File: src/rtl/gel_pkg.sv
// gel_pkg
// Shared constants for the bit-serial GEL comparator: the one-hot GEL result
// codes (as consumed by seg_display) and the comparator FSM state encoding.
// No ports.
package gel_pkg;

  localparam logic [2:0] GEL_G    = 3'b100;
  localparam logic [2:0] GEL_E    = 3'b010;
  localparam logic [2:0] GEL_L    = 3'b001;
  localparam logic [2:0] GEL_NONE = 3'b000;

  typedef enum logic [1:0] {
    IDLE  = 2'd0,
    SHIFT = 2'd1,
    DONE  = 2'd2
  } state_e;

endpackage

File: src/rtl/serial_gel_compare_if.sv
// serial_gel_compare_if
// Request/result bundle of the serial GEL comparator.
//   start     : single-cycle compare request (sampled in IDLE only)
//   SGN       : 1 = two's-complement, 0 = unsigned (latched with start)
//   A, B      : WIDTH-bit operands (latched with start)
//   GEL       : registered one-hot result {gt, eq, lt}, 3'b000 = none yet
//   done      : one-cycle pulse in the first cycle a new GEL is visible
//   busy      : high while the compare is running (SHIFT and DONE)
// master = requester, slave = comparator.
interface serial_gel_compare_if #(
  parameter int WIDTH = 8
) ();

  logic             start;
  logic             SGN;
  logic [WIDTH-1:0] A;
  logic [WIDTH-1:0] B;
  logic [2:0]       GEL;
  logic             done;
  logic             busy;

  modport master (
    output start, SGN, A, B,
    input  GEL, done, busy
  );

  modport slave (
    input  start, SGN, A, B,
    output GEL, done, busy
  );

endinterface

File: src/rtl/serial_gel_compare.sv
// serial_gel_compare
// Bit-serial magnitude comparator. Latches A, B and SGN on start, then scans
// the operands MSB-first one bit per clock, stopping at the first differing
// bit (or after bit 0 when equal). The one-hot GEL result is held until the
// next compare completes.
// Ports:
//   clk  : system clock, rising edge
//   rst  : synchronous active-high reset (aborts a running compare)
//   bus  : serial_gel_compare_if.slave (start/SGN/A/B in, GEL/done/busy out)
//
// state | meaning
// IDLE  | waiting for start; GEL holds the last result
// SHIFT | comparing bit idx of the latched operands
// DONE  | one cycle after a decision; done is high, start ignored
module serial_gel_compare
  import gel_pkg::*;
#(
  parameter int WIDTH = 8
) (
  input logic                 clk,
  input logic                 rst,
  serial_gel_compare_if.slave bus
);

  localparam int               IDX_W   = $clog2(WIDTH);
  localparam logic [IDX_W-1:0] IDX_MSB = IDX_W'(WIDTH - 1);

  state_e           state_q, state_d;
  logic [IDX_W-1:0] idx_q, idx_d;
  logic [WIDTH-1:0] a_q, a_d;
  logic [WIDTH-1:0] b_q, b_d;
  logic             sgn_q, sgn_d;
  logic [2:0]       gel_q, gel_d;
  logic             done_q, done_d;
  logic             busy_q, busy_d;

  logic             a_bit;
  logic             b_bit;
  logic             decide;
  logic [2:0]       result;

  // Bit compare at the current index. Only meaningful while in SHIFT.
  always_comb begin
    a_bit  = a_q[idx_q];
    b_bit  = b_q[idx_q];
    decide = 1'b0;
    result = GEL_NONE;
    if (a_bit != b_bit) begin
      decide = 1'b1;
      // In signed mode a set sign bit means the operand is the smaller one.
      if (sgn_q && (idx_q == IDX_MSB)) begin
        result = a_bit ? GEL_L : GEL_G;
      end else begin
        result = a_bit ? GEL_G : GEL_L;
      end
    end else if (idx_q == '0) begin
      decide = 1'b1;
      result = GEL_E;
    end
  end

  // Next-state logic
  always_comb begin
    state_d = state_q;
    case (state_q)
      IDLE:    if (bus.start) state_d = SHIFT;
      SHIFT:   if (decide)    state_d = DONE;
      DONE:    state_d = IDLE;
      default: state_d = IDLE;
    endcase
  end

  // Datapath and output next values
  always_comb begin
    a_d    = a_q;
    b_d    = b_q;
    sgn_d  = sgn_q;
    idx_d  = idx_q;
    gel_d  = gel_q;
    done_d = 1'b0;
    busy_d = (state_d != IDLE);
    case (state_q)
      IDLE: begin
        if (bus.start) begin
          a_d   = bus.A;
          b_d   = bus.B;
          sgn_d = bus.SGN;
          idx_d = IDX_MSB;
        end
      end
      SHIFT: begin
        if (decide) begin
          gel_d  = result;
          done_d = 1'b1;
        end else begin
          idx_d = idx_q - 1'b1;
        end
      end
      default: ;
    endcase
  end

  // State and register update
  always_ff @(posedge clk) begin
    if (rst) begin
      state_q <= IDLE;
      idx_q   <= '0;
      a_q     <= '0;
      b_q     <= '0;
      sgn_q   <= 1'b0;
      gel_q   <= GEL_NONE;
      done_q  <= 1'b0;
      busy_q  <= 1'b0;
    end else begin
      state_q <= state_d;
      idx_q   <= idx_d;
      a_q     <= a_d;
      b_q     <= b_d;
      sgn_q   <= sgn_d;
      gel_q   <= gel_d;
      done_q  <= done_d;
      busy_q  <= busy_d;
    end
  end

  assign bus.GEL  = gel_q;
  assign bus.done = done_q;
  assign bus.busy = busy_q;

endmodule

File: src/flat_wrapper.sv
// flat-port wrapper written by rule: the top's interface ports become plain ports
module serial_gel_compare_flat import gel_pkg::*;
#(
  parameter int WIDTH = 8
)
  (clk, rst, bus_start, bus_SGN, bus_A, bus_B, bus_GEL, bus_done, bus_busy);
  serial_gel_compare_if #(.WIDTH(WIDTH)) bus_i ();
  input logic clk;
  input logic rst;
  input wire logic [$bits(bus_i.start)-1:0] bus_start;
  input wire logic [$bits(bus_i.SGN)-1:0] bus_SGN;
  input wire logic [$bits(bus_i.A)-1:0] bus_A;
  input wire logic [$bits(bus_i.B)-1:0] bus_B;
  output wire logic [$bits(bus_i.GEL)-1:0] bus_GEL;
  output wire logic [$bits(bus_i.done)-1:0] bus_done;
  output wire logic [$bits(bus_i.busy)-1:0] bus_busy;
  assign bus_i.start = bus_start;
  assign bus_i.SGN = bus_SGN;
  assign bus_i.A = bus_A;
  assign bus_i.B = bus_B;
  assign bus_GEL = bus_i.GEL;
  assign bus_done = bus_i.done;
  assign bus_busy = bus_i.busy;
  serial_gel_compare #(.WIDTH(WIDTH)) u_core (.clk(clk), .rst(rst), .bus(bus_i));
endmodule
File: config.mk
export PLATFORM = ihp-sg13g2
export DESIGN_NAME = serial_gel_compare_flat
export DESIGN_NICKNAME = d
export VERILOG_FILES = /design/src/rtl/gel_pkg.sv /design/src/rtl/serial_gel_compare_if.sv /design/src/rtl/serial_gel_compare.sv /design/src/flat_wrapper.sv
export SDC_FILE = /design/constraint.sdc
export NUM_CORES = 1
export LEC_CHECK = 0
export ABC_CLOCK_PERIOD_IN_PS = 2650
export BUFFER_PORTS_ARGS = -buffer_cell sg13g2_buf_2
export CAP_MARGIN = 20
export CORE_ASPECT_RATIO = 1.1
export CORE_MARGIN = 20
export CORE_UTILIZATION = 61
export CTS_CLUSTER_SIZE = 8
export DETAILED_ROUTE_END_ITERATION = 10
export GPL_TIMING_DRIVEN = 0
export PLACE_DENSITY_LB_ADDON = 0.05
export SYNTH_ARGS = -nofsm -noshare
export SYNTH_HDL_FRONTEND = slang
export SYNTH_SLANG_ARGS = --single-unit
export TNS_END_PERCENT = 5
File: constraint.sdc
create_clock -name clk -period 2.65 [get_ports clk]
set_clock_uncertainty 0.15 [all_clocks]
set_input_delay 0.3975 -clock clk [delete_from_list [all_inputs] [get_ports clk]]
set_output_delay 0.3975 -clock clk [all_outputs]
set_load 0.05 [all_outputs]
==> results.cfg, run 1 <==
[finish]
area_growth_pct = 18.7
most-common-layout-cells = nand2_1, buf_2, dfrbpq_1, tiehi, a21oi_1
stdcell_area_mm2 = 0.00322
utilization_pct = 79.0
diodes = 0
layout_commonest_cell = nand2_1
fin_nets = 238
drive_gt1_share_pct = 16.1

[sta]
finalHoldViolCount = 0
tightest_slew_ns = 0.261
clock.fmax_mhz = 677
setup_slack_ns = 1.17
fin_setup_tns_ns = 0
drv_fanout = 0
fin_crit_sh_pct = 55.7
min_period_ns = 1.48
slew_headroom_pct = 89.6
setup_viol = 0
final_max_slew_viol_count = 0
rsz0062_at_grt = no

[clock_network]
cts_tree = done
postCtsSetupBuffers = 0
clock_path_buffers = 2
cts_root_buffer = buf_2
hold_buffers = 0
cts_resized = 0
clk_pin_slew_worst_paths_ns = 0.07
htree_levels = 2
cts_num_sinks = 27
clock_latency_ns = 0.21
numCtsBuffers = 5

[floorplan]
start_util_pct = 66.6
core_mm2 = 0.00407
io_pins = 25
die_height_um = 110
row_count = 17
fp.dieW_um = 104
taps = 0
dieArea_mm2 = 0.0114

[critical_path]
r2r_setup_slack_ns = 1.17
critPathMaxStageDelay_ns = 0.23
critPathKind = flip-flop to flip-flop
cp_max_fo = 8
slowest_stage = dfrbpq_1
cp-end-kind = flip-flop
cp_cell_sequence = buf_16 > buf_1 > inv_8 > mux4_1 > mux2_2 > nor4_1 > a21o_1
startpoint_type = flip-flop
arrival_ns = 1.42
cp_data_required_time_ns = 2.59

[drt]
metal3_length_mm = 1.85
first_pass_iters = 4
postRouteWirelength_mm = 4.68
top_layer_used = Metal4
drc = 0
detail_route.wl_per_cell_um = 21.6
drtAntennaViolNets = 0
first_iter_violations = 73
via_count = 1230
wl_metal2_mm = 2.61
vias_per_cell = 5.67
wl_metal4_um = 219

[power_and_ir_drop]
p_total_mw = 0.896
comb_power_share_pct = 19.5
net-switching-power_mw = 0.185
switching_share_pct = 20.6
internal_power_mw = 0.712
clkPwrFrac_pct = 13.2
power.leakage_nw = 72.8
ir_drop_mv = 5.79
p_per_area_mw_per_mm2 = 279
share_seq_of_total_power_pct = 67.3

[grt]
grt_max_degree = 9
antenna_found_initial = 0
grt_pass1_vias = 1244
grt-ovfl-total = 0
grt_pass1_wl_mm = 7.50
grt_use_total_pct = 6.05

[synthesis]
yosysTopAreaCell = dfrbpq_1
ys_seq_area_share_pct = 48.8
syn-mean-instance-area_um2 = 17.6
yosys-top-cells-area = dfrbpq_1, nand2_1, a21oi_1
syn_inst = 154
synthFlopType = dfrbpq_1
synth.top_cell.area_share_pct = 48.8
yosysUniqueCellTypes = 28
synth.ff_latch_count = 27
ys_warn_count = 1
synth_area_mm2 = 0.00271

[place]
placed_area_mm2 = 0.00317
post-dp-hpwl_mm = 3.83
place_ws_ns = 1.07
port_buffers = 23
gp_congestion = 0.510

[hold_path]
min_path_type = flip-flop to flip-flop

[job]
maxCapViolCount = 0

[status]
status = complete, no violations
-- critical path, delay by kind of cell, from the launching register on --
| kind | cells | cell delay [ns] |
|---|---|---|
| buf+inv | 3 | 0.38 |
| mux | 2 | 0.34 |
| flops | 1 | 0.23 |
| simple gates | 1 | 0.16 |
| compound gates | 1 | 0.11 |
-- cell families after synthesis --
| family | Yosys count | share of synthesized area [%] |
|---|---|---|
| simple gates | 61 | 17.5 |
| compound gates | 33 | 11.9 |
| flops | 27 | 48.8 |
| xor+xnor | 13 | 6.96 |
| buf+inv | 12 | 6.83 |
| mux | 7 | 7.70 |
| other cells | 1 | 0.268 |
-- synth_stat cells (all sizes together) (2+ instances only) --
cell	n
xor2	4
a22oi	2
nor2b	3
a21oi	23
dfrbpq	27
nor2	12
xnor2	9
mux4	4
o21ai	4
inv	3
nand2	36
or2	2
a221oi	3
buf	9
mux2	3
and2	3
-- routing by layer --
metal   vias to the layer above  track usage, %
Metal3                       42            8.47
Metal1                      643               -
Metal4                        0           0.466
Metal5                        -               0
Metal2                      545            16.3
-- state kept, by name (all words and copies together), names as in the netlist --
name / flops
u_core.sgn_q: 1
u_core.a_q: 8
u_core.b_q: 8
u_core.idx_q: 3
u_core.state_q: 2
u_core.bus.done: 1
u_core.bus.busy: 1
u_core.bus.GEL: 3
-- metrics by stage --
stage	hold slack [ns]	instances
5_1_grt	0.173	217
3_5_place_dp	0.125	211
3_3_place_gp	0.122	203
4_1_cts	0.148	217
2_1_floorplan	0.136	180
6_report	0.143	217
-- final timing paths --
kind | endpoint | start | depth (start not counted)
max | u_core.bus.GEL[2] | u_core.idx_q[0] | 7
min | u_core.bus.GEL[1] | u_core.bus.GEL[1] | 2
max reg2reg | u_core.bus.GEL[2] | u_core.idx_q[0] | 7
min reg2reg | u_core.bus.GEL[1] | u_core.bus.GEL[1] | 2
-- power groups by stage --
stage / combinational [mW] / sequential (mW) / clock [mW]
floorplan: 0.124 / 0.619 / 0
global placement: 0.162 / 0.613 / 0
detailed placement: 0.173 / 0.614 / 0
CTS: 0.173 / 0.602 / 0.124
global route: 0.190 / 0.603 / 0.136
finish: 0.175 / 0.603 / 0.118
-- final cells by class --
type / count / area, um^2
repair buffers: 31 / 267
plain buffers: 9 / 143
multi-input cells: 114 / 1200
clock buffers: 5 / 45.4
inverters: 3 / 41.7
flip-flops and latches: 27 / 1320
tie cells: 27 / 196
clock inverters: 1 / 5.44
fillers: 174 / 855
Note: power is estimated with default switching activity, not from simulation.
==> run 2, diff against run 1 <==
--- a/config.mk
+++ b/config.mk
@@ -5,12 +5,13 @@
 export SDC_FILE = /design/constraint.sdc
 export NUM_CORES = 1
 export LEC_CHECK = 0
-export ABC_CLOCK_PERIOD_IN_PS = 2650
+export ABC_AREA = 1
+export ABC_CLOCK_PERIOD_IN_PS = 1220
 export BUFFER_PORTS_ARGS = -buffer_cell sg13g2_buf_2
 export CAP_MARGIN = 20
 export CORE_ASPECT_RATIO = 1.1
 export CORE_MARGIN = 20
-export CORE_UTILIZATION = 61
+export CORE_UTILIZATION = 51
 export CTS_CLUSTER_SIZE = 8
 export DETAILED_ROUTE_END_ITERATION = 10
 export GPL_TIMING_DRIVEN = 0
==> constraint.sdc (replaced) <==
create_clock -name clk -period 1.22 [get_ports clk]
set_clock_uncertainty 0.15 [all_clocks]
set_input_delay 0.183 -clock clk [delete_from_list [all_inputs] [get_ports clk]]
set_output_delay 0.183 -clock clk [all_outputs]
set_load 0.05 [all_outputs]
==> results.cfg, run 2 <==
[synthesis]
synth_most_common_cell = dfrbpq_1
yosysTopAreaCell = dfrbpq_1
yosys-top-cells-area = dfrbpq_1, a21oi_1, nand2_1
yosysUniqueCellTypes = 21
synth.ff_latch_count = 27
syn-mean-instance-area_um2 = 14.6
syn_inst = 180
synthFlopType = dfrbpq_1
synth.top_cell.area_share_pct = 50.4
synth_area_mm2 = 0.00262
synth_common_cells = dfrbpq_1, inv_1, a21oi_1
ys_seq_area_share_pct = 50.4
ys_warn_count = 1

[clock_network]
numCtsBuffers = 5
cts_root_buffer = buf_4
clock_path_buffers = 2
cts_num_sinks = 27
cts_tree = done
htree_levels = 2
clock_latency_ns = 0.20
clk_pin_slew_worst_paths_ns = 0.05

[finish]
fin_nets = 272
stdcell_count = 253
most-common-layout-cells = tiehi, buf_2, inv_1, dfrbpq_1, a21oi_1
reg_top3 = u_core.a_q: 8 flops, u_core.b_q: 8 flops
stdcell_area_mm2 = 0.00335
drive_gt1_share_pct = 26.1
layout_commonest_cell = tiehi
area_growth_pct = 28.0
num-fill-cells = 265
utilization_pct = 68.5
diodes = 0

[sta]
setup_viol = 6
drv_fanout = 0
fin_crit_sh_pct = 110
setup_slack_ns = -0.127
timing.hold.ws_ns = 0.0336
fin_setup_tns_ns = -0.460
final_max_slew_viol_count = 0
finalHoldViolCount = 0
tightest_slew_ns = 0.183
rsz0062_at_grt = yes
clock.fmax_mhz = 742
slew_headroom_pct = 92.7
min_period_ns = 1.35

[power_and_ir_drop]
power.leakage_nw = 113
p_per_area_mw_per_mm2 = 732
ir_drop_mv = 11.0
p_total_mw = 2.46

[grt]
antenna_found_initial = 0
grt_max_degree = 9
grt_pass1_wl_mm = 7.70
grt_use_total_pct = 5.52
grt_pass1_vias = 1277
grt-ovfl-total = 0

[job]
maxCapViolCount = 0

[critical_path]
cp-end-kind = flip-flop
arrival_ns = 1.28
cp_max_fo = 8
cp_data_required_time_ns = 1.15
startpoint_type = flip-flop
critPathKind = flip-flop to flip-flop

[status]
violations = setup timing
status = finished with violations

[drt]
via_count = 1242
detail_route.wl_per_cell_um = 18.4
first_pass_iters = 4
postRouteWirelength_mm = 4.66
drtAntennaViolNets = 0
drc = 0
first_iter_violations = 60
vias_per_cell = 4.91

[floorplan]
fp.dieW_um = 108
dieArea_mm2 = 0.0125
die_height_um = 115
taps = 0
io_pins = 25
row_count = 19
start_util_pct = 53.6
core_mm2 = 0.00490

[place]
dp.cells = 237
port_buffers = 24
place_ws_ns = -0.322
post-dp-hpwl_mm = 3.59
placed_area_mm2 = 0.00308
gp_congestion = 0.499

[hold_path]
min_path_type = input port to flip-flop
-- run 2: cell count changes after synthesis, sizes merged, moves of 3 or more --
cell / before / now
nand3: 1 / 9
o21ai: 4 / 17
mux2: 3 / 0
mux4: 4 / 0
nand2: 36 / 33
xnor2: 9 / 1
and2: 3 / 0
nor2: 12 / 20
xor2: 4 / 0
inv: 3 / 29
-- run 2: what timing repair did --
action                     CTS  global route
setup endpoints to repair   17            20
setup buffers                4             3
pin swaps                    6             2
hold buffers                 2             0
hold endpoints to repair     4             0
cloned                       0             0
resized for setup           18             2
-- run 2: where the power goes --
group | internal [mW] | switching (mW) | total (mW)
Combinational | 0.294 | 0.385 | 0.679
Sequential | 1.37 | 0.0458 | 1.42
Clock | 0.172 | 0.187 | 0.360
Total | 1.84 | 0.619 | 2.46
-- run 2: kinds of logic (layout without fill, tap and decap cells) --
kind of cell / count (synthesis) / in the layout / share of synthesized area (%)
simple gates: 72 / 72 / 23.6
compound gates: 42 / 42 / 14.7
buf+inv: 37 / 84 / 10.4
flops: 27 / 27 / 50.4
other cells: 1 / 27 / 0.277
xor+xnor: 1 / 1 / 0.554
-- run 2: critical path: stages, from the launching register on --
cell and delay (ns):
dfrbpq_2 0.22, buf_16 0.09, buf_16 0.07, nand2_2 0.03, nand3_1 0.09, nand2_2 0.06, nand2_2 0.05, nand2_2 0.04
nand2_2 0.06, nand3_1 0.05, buf_4 0.10, nand2_2 0.06, nand2_1 0.04, nand2_1 0.06, nor2b_1 0.06
-- run 2: area by class of cell --
class                           instances  area [um^2]  area share (%)
Clock inverter                          1         5.44           0.162
Inverter                               29          172            5.14
Sequential cell                        27         1330            39.6
Clock buffer                            7         87.1            2.60
Timing Repair Buffer                   39          423            12.6
Multi-Input combinational cell        115         1040            31.0
Tie cell                               27          196            5.84
Buffer                                  8          103            3.08
-- run 2: layer usage --
| metal | routed length (um) | track usage [%] |
|---|---|---|
| Metal5 | 0 | 0 |
| Metal4 | 125 | 0 |
| Metal2 | 2600 | 15.1 |
| Metal3 | 1940 | 7.91 |
-- run 2: final timing paths --
check / start / to / slack, ns / cells past startpoint
hold / removal: bus_A[6] / u_core.a_q[6] / 0.03 / 3
setup / recovery: u_core.idx_q[2] / u_core.idx_q[0] / -0.13 / 14
setup reg to reg: u_core.idx_q[2] / u_core.idx_q[0] / -0.13 / 14
hold reg to reg: u_core.b_q[5] / u_core.b_q[5] / 0.15 / 2
==> run 3, diff against run 2 <==
--- a/config.mk
+++ b/config.mk
@@ -6,7 +6,7 @@
 export NUM_CORES = 1
 export LEC_CHECK = 0
 export ABC_AREA = 1
-export ABC_CLOCK_PERIOD_IN_PS = 1220
+export ABC_CLOCK_PERIOD_IN_PS = 1150
 export BUFFER_PORTS_ARGS = -buffer_cell sg13g2_buf_2
 export CAP_MARGIN = 20
 export CORE_ASPECT_RATIO = 1.1
==> constraint.sdc (replaced) <==
create_clock -name clk -period 1.15 [get_ports clk]
set_clock_uncertainty 0.15 [all_clocks]
set_input_delay 0.1725 -clock clk [delete_from_list [all_inputs] [get_ports clk]]
set_output_delay 0.1725 -clock clk [all_outputs]
set_load 0.05 [all_outputs]
==> results.cfg, run 3 (synthesis gave the netlist of run 2 again) <==
[status]
status = finished with violations
violations = setup timing

[clock_network]
clock_latency_ns = 0.20
cts_root_buffer = buf_4
clock_path_buffers = 2
clk_pin_slew_worst_paths_ns = 0.05
cts_tree = done
htree_levels = 2
cts_num_sinks = 27
numCtsBuffers = 5

[hold_path]
min_path_type = input port to flip-flop

[sta]
drv_fanout = 0
clock.fmax_mhz = 744
setup_slack_ns = -0.194
setup_viol = 16
fin_crit_sh_pct = 117
min_period_ns = 1.34
rsz0062_at_grt = yes
tightest_slew_ns = 0.189
final_max_slew_viol_count = 0
finalHoldViolCount = 0
slew_headroom_pct = 92.5

[finish]
utilization_pct = 68.8
num-fill-cells = 245
stdcell_count = 253
fin_nets = 272
diodes = 0
multi_input_area_mm2 = 0.00104
ff_latch_area_mm2 = 0.00133
reg_top3 = u_core.a_q: 8 flops, u_core.b_q: 8 flops
area_growth_pct = 28.4
most-common-layout-cells = tiehi, buf_2, inv_1
drive_gt1_share_pct = 26.9
layout_commonest_cell = tiehi

[critical_path]
slowest_stage = dfrbpq_2
cp_data_required_time_ns = 1.08
r2r_setup_slack_ns = -0.19
cp_max_fo = 6
critPathMaxStageDelay_ns = 0.23
cp_cell_sequence = nor2_2 > inv_1 > nor2_1 > nand2b_1 > nand2_2 > inv_2 > nand2_2 > nand2_2 > nand3_1 > buf_4 > nand2_2 > nand2_2 > nand2_2 > nor2b_1
critPathKind = flip-flop to flip-flop
arrival_ns = 1.27
crit_top_cell = nand2_2
path_buf_inv = 3
cp-end-kind = flip-flop
critPathTopFamily = simple AND/OR/NAND/NOR gates
startpoint_type = flip-flop

[floorplan]
row_count = 19
taps = 0
io_pins = 25
dieArea_mm2 = 0.0125
core_mm2 = 0.00490
start_util_pct = 53.6
die_height_um = 115
fp.dieW_um = 108

[job]
maxCapViolCount = 0

[place]
gp_congestion = 0.499
dp.cells = 237
port_buffers = 24
place_ws_ns = -0.388
post-dp-hpwl_mm = 3.71

[grt]
grt_pass1_vias = 1314
antenna_found_initial = 0
grt-ovfl-total = 0
grt_max_degree = 9
grt_pass1_wl_mm = 7.99
grt_use_total_pct = 5.66

[power_and_ir_drop]
p_per_area_mw_per_mm2 = 779
ir_drop_mv = 7.58
power.leakage_nw = 116

[drt]
via_count = 1275
drtAntennaViolNets = 0
first_iter_violations = 62
vias_per_cell = 5.04
drc = 0
postRouteWirelength_mm = 4.84
detail_route.wl_per_cell_um = 19.1
first_pass_iters = 4
run 3: final timing paths:
| check | cells past startpoint | start | end |
|---|---|---|---|
| min | 3 | bus_A[1] | u_core.a_q[1] |
| max | 14 | u_core.idx_q[0] | u_core.idx_q[0] |
| min reg2reg | 2 | u_core.a_q[4] | u_core.a_q[4] |
| max reg2reg | 14 | u_core.idx_q[0] | u_core.idx_q[0] |
run 3: report_power, final:
group	internal, mW	total [mW]	switching [mW]
Sequential	1.45	1.51	0.0514
Combinational	0.317	0.731	0.414
Clock	0.183	0.386	0.203
run 3: routing by layer:
metal	vias to the layer above	wire length [um]	GRT usage (%)	part of all wire, %
Metal5	-	0	0	0
Metal4	0	141	0.114	2.9
Metal3	30	1990	8.47	41
Metal2	539	2710	14.9	56
Metal1	706	-	-	-
run 3: stage by stage:
step                total power, mW  TNS (ns)  area, um^2  hold WS (ns)
floorplan                      1.97    -0.131        2810        0.0752
global placement               2.10     -1.72        3030         0.130
detailed placement             2.13     -4.70        3080         0.137
CTS                            2.60     -1.56        3330        0.0161
global route                   2.75     -2.67        3370        0.0144
finish                         2.62     -1.15        3370        0.0211
run 3: worst min-delay path, delay by kind of cell:
family | cells | cell delay, ns
buf+inv | 1 | 0.06
compound gates | 2 | 0.11
run 3: area by class of cell:
type	instances	share of cell area, %
plain buffers	8	3.18
clock buffers	7	2.59
clock inverters	1	0.162
inverters	29	5.07
multi-input cells	115	31.0
flip-flops and latches	27	39.5
tie cells	27	5.82
repair buffers	39	12.7
run 3: repair_timing:
action                                  in CTS  in global routing
hold endpoints to repair                     5                  0
endpoints found under the setup margin      18                 21
hold buffers                                 2                  0
setup buffers                                4                  2
pin swaps                                    4                  1
gates resized for setup                     15                  8
